### config.mk
export PLATFORM = ihp-sg13g2
export DESIGN_NAME = clk_div_sequencer
export DESIGN_NICKNAME = d
export VERILOG_FILES = /design/src/rtl/clk_div_sequencer.sv
export SDC_FILE = /design/constraint.sdc
export NUM_CORES = 1
export LEC_CHECK = 0
export ABC_AREA = 0
export BUFFER_PORTS_ARGS = -buffer_cell sg13g2_buf_4
export CORE_MARGIN = 22
export CORE_UTILIZATION = 60
export DETAILED_ROUTE_END_ITERATION = 12
export PLACE_DENSITY = 0.86
export SETUP_SLACK_MARGIN = 0.5
export SLEW_MARGIN = 10
export SYNTH_ARGS = -nofsm -noshare
export SYNTH_HDL_FRONTEND = slang
export SYNTH_SLANG_ARGS = --single-unit
### constraint.sdc
create_clock -name CLK_IN -period 2.8 [get_ports CLK_IN]
set_input_delay 0.14 -clock CLK_IN [delete_from_list [all_inputs] [get_ports CLK_IN]]
set_output_delay 0.14 -clock CLK_IN [all_outputs]
set_load 0.01 [all_outputs]
### src/rtl/clk_div_sequencer.sv
// Programmable clock-enable divider/sequencer: one counter drives the divided level and
// the edge strobes; config changes land only on period boundaries and stops finish the period.
module clk_div_sequencer #(
    parameter int WIDTH      = 8,
    parameter int RESET_DIV  = 4,
    parameter int RESET_HIGH = 2
) (
    input  logic             CLK_IN,
    input  logic             RST,
    input  logic             enable,
    input  logic             cfg_valid,
    output logic             cfg_ready,
    input  logic [WIDTH-1:0] cfg_div,
    input  logic [WIDTH-1:0] cfg_high,
    output logic             cfg_err,
    output logic             clk_level,
    output logic             preedge,
    output logic             edge_pulse,
    output logic             running,
    output logic [WIDTH-1:0] cur_div
);

    typedef enum logic [1:0] {
        ST_STOP  = 2'd0,
        ST_RUN   = 2'd1,
        ST_PEND  = 2'd2,
        ST_DRAIN = 2'd3
    } state_t;

    localparam logic [WIDTH-1:0] L_ZERO       = '0;
    localparam logic [WIDTH-1:0] L_ONE        = WIDTH'(32'd1);
    localparam logic [WIDTH-1:0] L_TWO        = WIDTH'(32'd2);
    localparam logic [WIDTH-1:0] L_RESET_DIV  = WIDTH'(RESET_DIV);
    localparam logic [WIDTH-1:0] L_RESET_HIGH = WIDTH'(RESET_HIGH);

    function automatic logic f_cfg_ok(input logic [WIDTH-1:0] div, input logic [WIDTH-1:0] high);
        return (div >= L_TWO) && (high != L_ZERO) && (high < div);
    endfunction

    state_t           r_state;
    logic [WIDTH-1:0] r_cnt;
    logic [WIDTH-1:0] r_cur_div;
    logic [WIDTH-1:0] r_cur_high;
    logic [WIDTH-1:0] r_shd_div;
    logic [WIDTH-1:0] r_shd_high;
    logic             r_shd_full;
    logic             r_cfg_err;
    logic             r_clk_level;
    logic             r_edge_pulse;
    logic             r_running;

    state_t           w_state_nxt;
    logic [WIDTH-1:0] w_cnt_nxt;
    logic [WIDTH-1:0] w_cur_div_nxt;
    logic [WIDTH-1:0] w_cur_high_nxt;
    logic [WIDTH-1:0] w_shd_div_nxt;
    logic [WIDTH-1:0] w_shd_high_nxt;
    logic             w_shd_full_nxt;
    logic             w_xfer;
    logic             w_cfg_ok;
    logic             w_accept;
    logic             w_boundary;
    logic             w_run_type_nxt;

    assign cfg_ready      = (r_state == ST_STOP) || (r_state == ST_RUN);
    assign w_xfer         = cfg_valid && cfg_ready;
    assign w_cfg_ok       = f_cfg_ok(cfg_div, cfg_high);
    assign w_accept       = w_xfer && w_cfg_ok;
    assign w_boundary     = (r_state != ST_STOP) && (r_cnt == (r_cur_div - L_ONE));
    assign w_run_type_nxt = (w_state_nxt == ST_RUN) || (w_state_nxt == ST_PEND);

    // Next-state, counter, current-config and shadow update
    always_comb begin
        w_state_nxt    = r_state;
        w_cnt_nxt      = r_cnt;
        w_cur_div_nxt  = r_cur_div;
        w_cur_high_nxt = r_cur_high;
        w_shd_div_nxt  = r_shd_div;
        w_shd_high_nxt = r_shd_high;
        w_shd_full_nxt = r_shd_full;
        case (r_state)
            ST_STOP: begin
                w_cnt_nxt = L_ZERO;
                if (w_accept) begin
                    w_cur_div_nxt  = cfg_div;
                    w_cur_high_nxt = cfg_high;
                end else begin
                    w_cur_div_nxt = r_cur_div;
                end
                if (enable) begin
                    w_state_nxt = ST_RUN;
                end else begin
                    w_state_nxt = ST_STOP;
                end
            end
            ST_RUN: begin
                if (w_boundary) begin
                    w_cnt_nxt = L_ZERO;
                    if (enable) begin
                        if (w_accept) begin
                            w_shd_div_nxt  = cfg_div;
                            w_shd_high_nxt = cfg_high;
                            w_shd_full_nxt = 1'b1;
                            w_state_nxt    = ST_PEND;
                        end else begin
                            w_state_nxt = ST_RUN;
                        end
                    end else begin
                        // Stopping here: no period will run on the old values, so load directly
                        if (w_accept) begin
                            w_cur_div_nxt  = cfg_div;
                            w_cur_high_nxt = cfg_high;
                        end else begin
                            w_cur_div_nxt = r_cur_div;
                        end
                        w_state_nxt = ST_STOP;
                    end
                end else begin
                    w_cnt_nxt = r_cnt + L_ONE;
                    if (w_accept) begin
                        w_shd_div_nxt  = cfg_div;
                        w_shd_high_nxt = cfg_high;
                        w_shd_full_nxt = 1'b1;
                    end else begin
                        w_shd_full_nxt = r_shd_full;
                    end
                    if (!enable) begin
                        w_state_nxt = ST_DRAIN;
                    end else if (w_accept) begin
                        w_state_nxt = ST_PEND;
                    end else begin
                        w_state_nxt = ST_RUN;
                    end
                end
            end
            ST_PEND: begin
                if (w_boundary) begin
                    w_cnt_nxt      = L_ZERO;
                    w_cur_div_nxt  = r_shd_div;
                    w_cur_high_nxt = r_shd_high;
                    w_shd_full_nxt = 1'b0;
                    if (enable) begin
                        w_state_nxt = ST_RUN;
                    end else begin
                        w_state_nxt = ST_STOP;
                    end
                end else begin
                    w_cnt_nxt = r_cnt + L_ONE;
                    if (!enable) begin
                        w_state_nxt = ST_DRAIN;
                    end else begin
                        w_state_nxt = ST_PEND;
                    end
                end
            end
            ST_DRAIN: begin
                if (w_boundary) begin
                    w_cnt_nxt   = L_ZERO;
                    w_state_nxt = ST_STOP;
                    if (r_shd_full) begin
                        w_cur_div_nxt  = r_shd_div;
                        w_cur_high_nxt = r_shd_high;
                        w_shd_full_nxt = 1'b0;
                    end else begin
                        w_shd_full_nxt = 1'b0;
                    end
                end else begin
                    w_cnt_nxt = r_cnt + L_ONE;
                end
            end
            default: begin
                w_state_nxt    = ST_STOP;
                w_cnt_nxt      = L_ZERO;
                w_shd_full_nxt = 1'b0;
            end
        endcase
    end

    // State, configuration and registered output update
    always_ff @(posedge CLK_IN) begin
        if (RST) begin
            r_state      <= ST_STOP;
            r_cnt        <= L_ZERO;
            r_cur_div    <= L_RESET_DIV;
            r_cur_high   <= L_RESET_HIGH;
            r_shd_div    <= L_ZERO;
            r_shd_high   <= L_ZERO;
            r_shd_full   <= 1'b0;
            r_cfg_err    <= 1'b0;
            r_clk_level  <= 1'b0;
            r_edge_pulse <= 1'b0;
            r_running    <= 1'b0;
        end else begin
            r_state      <= w_state_nxt;
            r_cnt        <= w_cnt_nxt;
            r_cur_div    <= w_cur_div_nxt;
            r_cur_high   <= w_cur_high_nxt;
            r_shd_div    <= w_shd_div_nxt;
            r_shd_high   <= w_shd_high_nxt;
            r_shd_full   <= w_shd_full_nxt;
            r_cfg_err    <= w_xfer && !w_cfg_ok;
            r_running    <= (w_state_nxt != ST_STOP);
            r_edge_pulse <= w_run_type_nxt && (w_cnt_nxt == L_ZERO);
            r_clk_level  <= (w_state_nxt != ST_STOP) && (w_cnt_nxt < w_cur_high_nxt);
        end
    end

    // preedge depends on this cycle's enable, so it cannot be a registered copy
    assign preedge    = w_boundary && w_run_type_nxt;
    assign cfg_err    = r_cfg_err;
    assign clk_level  = r_clk_level;
    assign edge_pulse = r_edge_pulse;
    assign running    = r_running;
    assign cur_div    = r_cur_div;

endmodule

### Word level (Yosys, flattened, before mapping)

Index checks and enable logic that the tools add are counted.

| word-level totals | value |
|---|---|
| bits in registers | 47 |
| input bits | 20 |
| output and inout bits | 14 |
| logic and storage cells | 89 |

| operators by class | value |
|---|---|
| add/subtract/negate cells | 2 |
| order comparisons | 3 |
| eq/ne operators | 14 |
| mux-type cells | 36 |
| reduce and logical (&&, ||, !) cells | 23 |

Operator list:

| kind | count |
|---|---|
| $mux 8 | 19 |
| $pmux 8 s4 | 2 |
| $lt 8x8->1 | 2 |
| $pmux 8 s2 | 1 |
| $mux 2 | 6 |
| $ne 2x2->1 const B | 6 |
| $logic_and 1x1->1 | 9 |
| $add 8x1->8 const B | 1 |
| $eq 8x8->1 | 1 |
| $ge 8x2->1 const B | 1 |
| $logic_not 8->1 | 1 |
| $pmux 2 s4 | 1 |
| $reduce_bool 8->1 | 1 |
| $sub 8x1->8 const B | 1 |
| $eq 2x2->1 const B | 3 |
| $mux 1 | 6 |
| $reduce_bool 2->1 | 3 |
| $reduce_and 5->1 | 1 |
| $eq 2x1->1 const B | 2 |
| $ne 3x3->1 const B | 1 |
| $reduce_and 3->1 | 1 |
| $reduce_or 3->1 | 1 |
| $logic_not 2->1 | 1 |
| $logic_or 1x1->1 | 2 |
| 5 further kinds | 5 |

### Logic depth before layout (Yosys ltp)

Gate-level depths: netlist of run 1.

| logic depth | value |
|---|---|
| depth after elaboration | 11 |
| depth in mapped cells | 14 |

### Worst setup path before layout of run 1

OpenSTA, ideal clock, no wires.

| path | value |
|---|---|
| path type | register to register |
| start point | reg r_cur_div[1] (netlist: cur_div[1]) |
| end point | reg r_clk_level (netlist: clk_level) |
| setup time | 138 ps |
| arrival | 1879 ps |
| required time | 2662 ps |
| path slack | 783 ps |
| cell stages (with the launch flop) | 14 |
| buffers on the path | 2 |
| clock period less this slack | 2017 ps |
| cells stage by stage | dfrbpq_1 > nor4_2 > xnor2_1 > a221oi_1 > or4_1 > buf_4 > nor2_2 > a21o_2 > buf_8 > a221oi_1 > a221oi_1 > a21oi_1 > or3_1 > a221oi_1 |

| between the ends | value |
|---|---|
| word-level cells in the longest chain between the ends | 7 |

RTL lines:

| element | RTL line | source |
|---|---|---|
| from (decl) | 42 | `logic [WIDTH-1:0] r_cur_div;` |
| from (signal assigned) | 196 | `r_cur_div <= w_cur_div_nxt;` |
| $sub 8x1->8 * | 69 | `assign w_boundary = (r_state != ST_STOP) && (r_cnt == (r_cur_div - L_ONE));` |
| $eq 8x8->1 * | 69 |  |
| $logic_and 1x1->1 * | 69 |  |
| $mux 8, or another cell as far along | 157 | `if (w_boundary) begin` |
| $pmux 8 s4, or another cell as far along | 81 | `case (r_state)` |
| $lt 8x8->1 / $reduce_bool 2->1 (equally long branches) | 204 | `r_clk_level <= (w_state_nxt != ST_STOP) && (w_cnt_nxt < w_cur_high_nxt);` |
| $logic_and 1x1->1 * | 204 |  |
| to (signal assigned) | 204 |  |
| to (decl) | 48 | `logic r_clk_level;` |

Every way passes the cells marked *; elsewhere a longest branch is shown, timed or not.
A chain may end at the register's enable or synchronous reset.

### Worst setup path in the final report of run 1

Ends and elaborated chain as after synthesis.

==> results of run 1 <==
## critical path, stage by stage (launching register included)
cell and delay, ps:
dfrbpq_2 230, nor4_2 190, buf_1 120, nor2_1 40
a221oi_1 240, or4_1 200, buf_8 100, nor2_2 40
a21o_2 170, buf_1 100, a221oi_1 230, a22oi_1 130
a221oi_1 150, or3_1 120, a221oi_1 60
## worst max-delay path by stage
stage,end,depth (start not counted),startpoint
6_report,clk_level,14,cur_div[1]
4_1_cts,clk_level,12,cur_div[1]
2_1_floorplan,clk_level,13,cur_div[1]
5_1_grt,clk_level,15,cur_div[1]
3_3_place_gp,clk_level,10,cur_div[1]
3_5_place_dp,clk_level,10,cur_div[1]
## cell type report
| type | instances | share of cell area (%) |
|---|---|---|
| tie | 47 | 5.093 |
| sequential | 47 | 34.52 |
| clock buffer | 9 | 1.951 |
| inverter | 18 | 1.463 |
| timing repair buffer | 82 | 12.87 |
| multi-input combinational | 302 | 44.03 |
| clock inverter | 1 | 0.08128 |
## where the power goes
| group | switching (uW) | internal [uW] |
|---|---|---|
| combinational | 147 | 114 |
| clock | 148 | 119 |
| sequential | 17.8 | 947 |
## metrics by stage
step	hold slack [ps]	area, um^2	utilization (%)
after floorplan	204.2	5851	-
after global placement	285.8	6296	69.75
after detailed placement	289.3	6296	69.75
after CTS	50.17	6488	71.88
after global routing	35.82	6697	74.19
final	58.24	6697	74.19
## repair_timing
action / 4_1_cts / 5_1_grt
resized for setup: 1 / 10
setup endpoints to repair: 1 / 1
pin swaps: 6 / 15
setup buffers: 7 / 22
## synthesized netlist by cell type, drive strengths merged
library cell,instances
a21o,6
a21oi,37
a221oi,20
a22oi,1
and2,11
and3,1
buf,21
dfrbpq,47
inv,18
mux2,9
nand2,64
nand2b,13
nand3,8
nand3b,1
nand4,4
nor2,38
nor2b,12
nor3,17
nor4,8
o21ai,24
or2,8
or3,2
or4,6
tiehi,1
xnor2,10
xor2,2
## cells by family (layout without fill, tap and decap cells)
logic type | Yosys count | count (layout)
compound gates | 88 | 88
xor+xnor | 12 | 12
buf+inv | 39 | 110
flops | 47 | 47
mux | 9 | 9
other cells | 1 | 47
simple gates | 193 | 193
## per-layer routing
layer / vias to the layer above / global-route usage, % / share of wire [%]
Metal1: 1577 / - / -
Metal2: 1435 / 21.73 / 53
Metal3: 115 / 11.89 / 41
Metal4: 0 / 0.2651 / 5.8
Metal5: - / 0 / 0
## sequential cells by signal (all words and copies together), names as in the netlist
name        flops
cfg_err         1
clk_level       1
cur_div         8
edge_pulse      1
r_cnt           8
r_cur_high      8
r_shd_div       8
r_shd_full      1
r_shd_high      8
r_state         2
running         1
==> run summary, run 1 <==
Status: completed
Cells after Synth: 389
Via density: 6.180
Post-synthesis xor/xnor area fraction: 3.157%
WL per Instance: 22.85 um
Yosys warns: 1
Synth-to-layout area growth: 21.37%
Clock transition at the registers of the reported paths: 50 ps
Final GP Congestion: 0.5060
Top-level port count: 34
Top cells by area in the synthesized netlist: dfrbpq_1 42%, nand2_1 8.4%, a21oi_1 6.1%, a221oi_1 5.3%, nor2_1 4.9%
Register area: 2312 um^2
WL Metal3: 4753 um
CTS buffer count: 9
Antenna viol nets, final: 0
Tightest Pin Transition: 347.7 ps
Fraction of layout cells with a size suffix above 1: 12.06%
GRT Overall Usage: 8.159%
Sequential area share after synthesis: 41.73%
Tapcells: 0
Final #Nets: 527
Pwr Total: 1493 uW
Setup crit start kind: register
Count of final setup violators: 0
Clock latency on the worst-skew pair: 240 ps
Distinct cells, synth: 32
Area fraction of the dominant cell type after synthesis: 41.73%
Pre-CTS WS: 384.6 ps
Largest net degree at the start of global routing: 9
Crit Path Class: reg -> reg
# fillers: 422
R2R depth: 14
Max_cap viols: 0
CTS Root Cell: buf_4
DR WL Metal4: 675 um
Reg-to-reg setup timing slack: 560 ps
Critical Path End Type: register
Hold-fix buffers, CTS: 0
Crit path arrival time: 2340 ps
Post-synthesis mux area share: 2.960%
Tmin final: 2238 ps
Dpl cells: 467
WHS Path Cells: 2
Starting density of the core: 61.13%
TritonRoute pass-1 iters: 4
Area of the multi-input gates: 2948 um^2
Seq cells post-synth: 47
GRT overflow: 0
Post-synthesis simple-gate area fraction: 30.09%
Crit-path max FO: 7
Drt drc: 0
Final setup TNS: 0 ps
Max Slew Vio Count: 0
Worst r2r src: cur_div[1]
Period utilization: 79.94%
Slack of the critical path: 561.6 ps
Highest clock rate: 446.7 MHz
Worst Hold Class: in -> reg
Hold endpoint: r_cur_high[6]
DR vias: 3,127
Most common cell after layout, fill and taps aside: nand2_1
Clk sinks: 47
Main combinational cell family by area after synthesis: simple AND/OR/NAND/NOR gates
Die Wd: 139.9 um
First-pass GRT wire length: 18,170 um
WL Metal2: 6133 um
Vias in the first global route: 2,966
Final hold viol count: 0
Fin Clk Skew: 8.666 ps
Compound-Gate Fraction of Synth Area: 16.90%
Hpwl dp: 8849 um
P_leak: 0.1790 uW
Initial antenna violation count: 0
Drt first-iter violations: 241
Post-Synthesis Cell Area: 5518 um^2
Die area: 19,570 um^2
CTS Buffer Depth: 2
Max-fanout violation count: 0
Pwr/cell area: 222.9 nW/um^2
Worst vdd ir: 2128 uV
Number of port buffers: 33
Die H: 139.9 um
Most frequent cells in the layout: 64 x nand2_1, 47 x tiehi, 42 x dfrbpq_1, 42 x buf_4, 42 x buf_1
Final wirelength: 11,560 um
Yosys top cell by area: dfrbpq_1
H-tree levels: 3
Hold_sp: RST
Slew headroom: 86.13%
Unrepaired setup endpoints after global routing: false
CTS tree: built
FF-to-FF End: clk_level
Syn Area/Cell: 14.18 um^2
Row count: 25
Core Region: 9027 um^2
CP required: 2900 ps
Fin cells: 506
Diode count: 0
(Power assumes the default switching activity.)
==> inputs of run 2 (changes only) <==
CORE_UTILIZATION = 54   (was 60)
PLACE_DENSITY = 0.81   (was 0.86)
clock period = 1.8 ns   (was 2.8 ns; I/O delays follow)
==> run 2 against run 1 <==
Against the previous run:
- the flow now finishes with violations (setup timing)
- worst hold slack lost 38 ps
- global-route usage rose by 1.0 points
- clock power grew 84%
- critical endpoint unchanged
- fmax up 1.6%
- first-iteration DRC count rose by 0.83%
- combinational power increased by 120%
- highest routed layer is now Metal5
- non-clock buffer count grew 92
- total power grew 71%
- clock skew about the same
==> run summary, run 2 (synthesis gave the netlist of run 1 again) <==
Final GP Congestion: 0.5134 (was 0.5060)
Die Wd: 145.1 um (was 139.9 um)
CTS tree: built (unchanged)
GR Layer Usage Metal4: 0.3271% (was 0.2651%)
Max-fanout violation count: 0 (unchanged)
Slack of the critical path: -402.9 ps (was 561.6 ps)
Drt drc: 0 (unchanged)
P_leak: 0.1800 uW (was 0.1790 uW)
Crit Path Class: reg -> reg (unchanged)
Layer with the highest usage: Metal2 (unchanged)
Hold_sp: cfg_div[4] (was RST)
WHS: 20.52 ps (was 58.24 ps)
FF-to-FF End: clk_level (unchanged)
CP required: 1900 ps (was 2900 ps)
Crit path cell chain: nor4_2 -> xnor2_1 -> a221oi_1 -> buf_1 -> nor4_2 -> buf_2 -> nand4_1 -> nand3_1 -> nor3_1 -> a221oi_1 -> a21oi_1 -> or3_1 -> a221oi_1 (was nor4_2 -> buf_1 -> nor2_1 -> a221oi_1 -> or4_1 -> buf_8 -> nor2_2 -> a21o_2 -> buf_1 -> a221oi_1 -> a22oi_1 -> a221oi_1 -> or3_1 -> a221oi_1)
CTS Buffer Depth: 2 (unchanged)
Final #Nets: 619 (was 527)
TritonRoute pass-1 iters: 4 (unchanged)
Worst Setup SP: cur_div[0] (was cur_div[1])
Worst r2r src: cur_div[0] (was cur_div[1])
WL per Instance: 23.40 um (was 22.85 um)
Tightest Pin Transition: 274.5 ps (was 347.7 ps)
Metal2 usage: 25.29% (was 21.73%)
Worst Hold Class: in -> reg (unchanged)
Core Region: 9907 um^2 (was 9027 um^2)
Synth-to-layout area growth: 45.41% (was 21.37%)
Final hold viol count: 0 (unchanged)
Hold endpoint: r_shd_div[4] (was r_cur_high[6])
R2R depth: 13 (was 14)
Crit-path max FO: 5 (was 7)
Crit-path most repeated cell: a221oi_1 (unchanged)
Diode count: 0 (unchanged)
# fillers: 391 (was 422)
Area of the multi-input gates: 3271 um^2 (was 2948 um^2)
Starting density of the core: 55.70% (was 61.13%)
Count of final setup violators: 18 (was 0)
GRT Overall Usage: 9.169% (was 8.159%)
Pwr/cell area: 318.1 nW/um^2 (was 222.9 nW/um^2)
Drt first-iter violations: 243 (was 241)
Period utilization: 122.4% (was 79.94%)
Metal3 GRT Util: 12.70% (was 11.89%)
Fin Clk Skew: 8.225 ps (was 8.666 ps)
Max_cap viols: 0 (unchanged)
Worst path slowest cell: nor4_2 (was a221oi_1)
Number of port buffers: 33 (unchanged)
Most frequent cells in the layout: 109 x buf_1, 47 x tiehi, 44 x nand2_2, 43 x dfrbpq_1, 43 x buf_4 (was 64 x nand2_1, 47 x tiehi, 42 x dfrbpq_1, 42 x buf_4, 42 x buf_1)
Crit path arrival time: 2300 ps (was 2340 ps)
First-pass GRT wire length: 22,330 um (was 18,170 um)
Hpwl dp: 10,060 um (was 8849 um)
Slowest stage delay, CP: 220 ps (was 240 ps)
Status: complete, but fails checks (was completed)
Worst vdd ir: 3436 uV (was 2128 uV)
CTS Root Cell: buf_4 (unchanged)
Most common cell after layout, fill and taps aside: buf_1 (was nand2_1)
Top-level port count: 34 (unchanged)
Reg-to-reg setup timing slack: -400 ps (was 560 ps)
Clk sinks: 47 (unchanged)
Vias in the first global route: 3,527 (was 2,966)
Initial antenna violation count: 0 (unchanged)
Via density: 5.873 (was 6.180)
Largest net degree at the start of global routing: 9 (unchanged)
Final wirelength: 14,130 um (was 11,560 um)
Clock transition at the registers of the reported paths: 50 ps (about the same)
Slew headroom: 89.05% (was 86.13%)
Die H: 145.1 um (was 139.9 um)
Fraction of layout cells with a size suffix above 1: 27.65% (was 12.06%)
Die area: 21,050 um^2 (was 19,570 um^2)
Setup crit start kind: register (unchanged)
Unrepaired setup endpoints after global routing: true (was false)
Antenna viol nets, final: 0 (unchanged)
Highest clock rate: 453.9 MHz (was 446.7 MHz)
Register area: 2310 um^2 (was 2312 um^2)
H-tree levels: 3 (unchanged)
WHS Path Cells: 3 (was 2)
GRT overflow: 0 (unchanged)
Critical Path End Type: register (unchanged)
DR vias: 3,547 (was 3,127)
Max Slew Vio Count: 0 (unchanged)
Tapcells: 0 (unchanged)
Failing checks: setup timing
Row count: 26 (was 25)
Tmin final: 2203 ps (was 2238 ps)
CTS buffer count: 9 (unchanged)
Clock latency on the worst-skew pair: 240 ps (about the same)
Final setup TNS: -749.9 ps (was 0 ps)
==> run 2: changes by cell type in the layout (fill, tap and decap cells not counted), sizes merged <==
cell,previous run,this run
dlygate4sd3,0,1
buf,91,188
==> run 2: worst max-delay path by stage <==
stage	end	slack, ps	cells past startpoint
finish	clk_level	-400	13
global route	clk_level	-510	14
CTS	clk_level	-310	13
detailed placement	clk_level	-370	12
global placement	clk_level	-200	13
floorplan	clk_level	-160	13
==> run 2: final cells by class <==
class,instances,share of cell area [%]
Clock buffer,15,2.171
Clock inverter,1,0.06784
Inverter,18,1.221
Tie cell,47,4.251
Multi-Input combinational cell,302,40.77
Sequential cell,47,28.79
Timing Repair Buffer,174,22.73
==> run 2: timing repair <==
action / CTS / global route
hold buffers: 1 / 0
setup endpoints to repair: 47 / 47
resized for setup: 81 / 12
setup buffers: 19 / 9
endpoints found under the hold margin: 1 / 0
pin swaps: 41 / 17
==> run 2: metal layers <==
metal	wire length [um]	vias to the layer above
Metal5	45	-
Metal4	969	2
Metal3	5527	178
Metal2	7590	1602
Metal1	-	1765
==> run 2: power breakdown <==
| part | internal [uW] | switching, uW |
|---|---|---|
| sequential | 1470 | 24.3 |
| combinational | 273 | 292 |
| clock | 223 | 268 |
| total | 1970 | 585 |
==> run 2: through the flow <==
step | cells | cell area [um^2] | setup WS [ps] | power [uW] | util (%)
after detailed placement | 559 | 7143 | -368.2 | 1972 | 72.11
after CTS | 595 | 7875 | -305.4 | 2512 | 79.49
after global placement | 559 | 7143 | -196.9 | 1959 | 72.11
after floorplan | 435 | 6035 | -164.2 | 1786 | -
after global routing | 604 | 8023 | -507.6 | 2643 | 80.99
final | 604 | 8023 | -402.9 | 2552 | 80.99
==> run 2: critical path, delay by kind of cell, from the launching register on <==
family | cells | cell delay (ps)
buffers and inverters | 2 | 250
AND/OR/NAND/NOR | 6 | 860
AO/OA/AOI/OAI | 4 | 590
flip-flops | 1 | 210
XOR/XNOR | 1 | 150
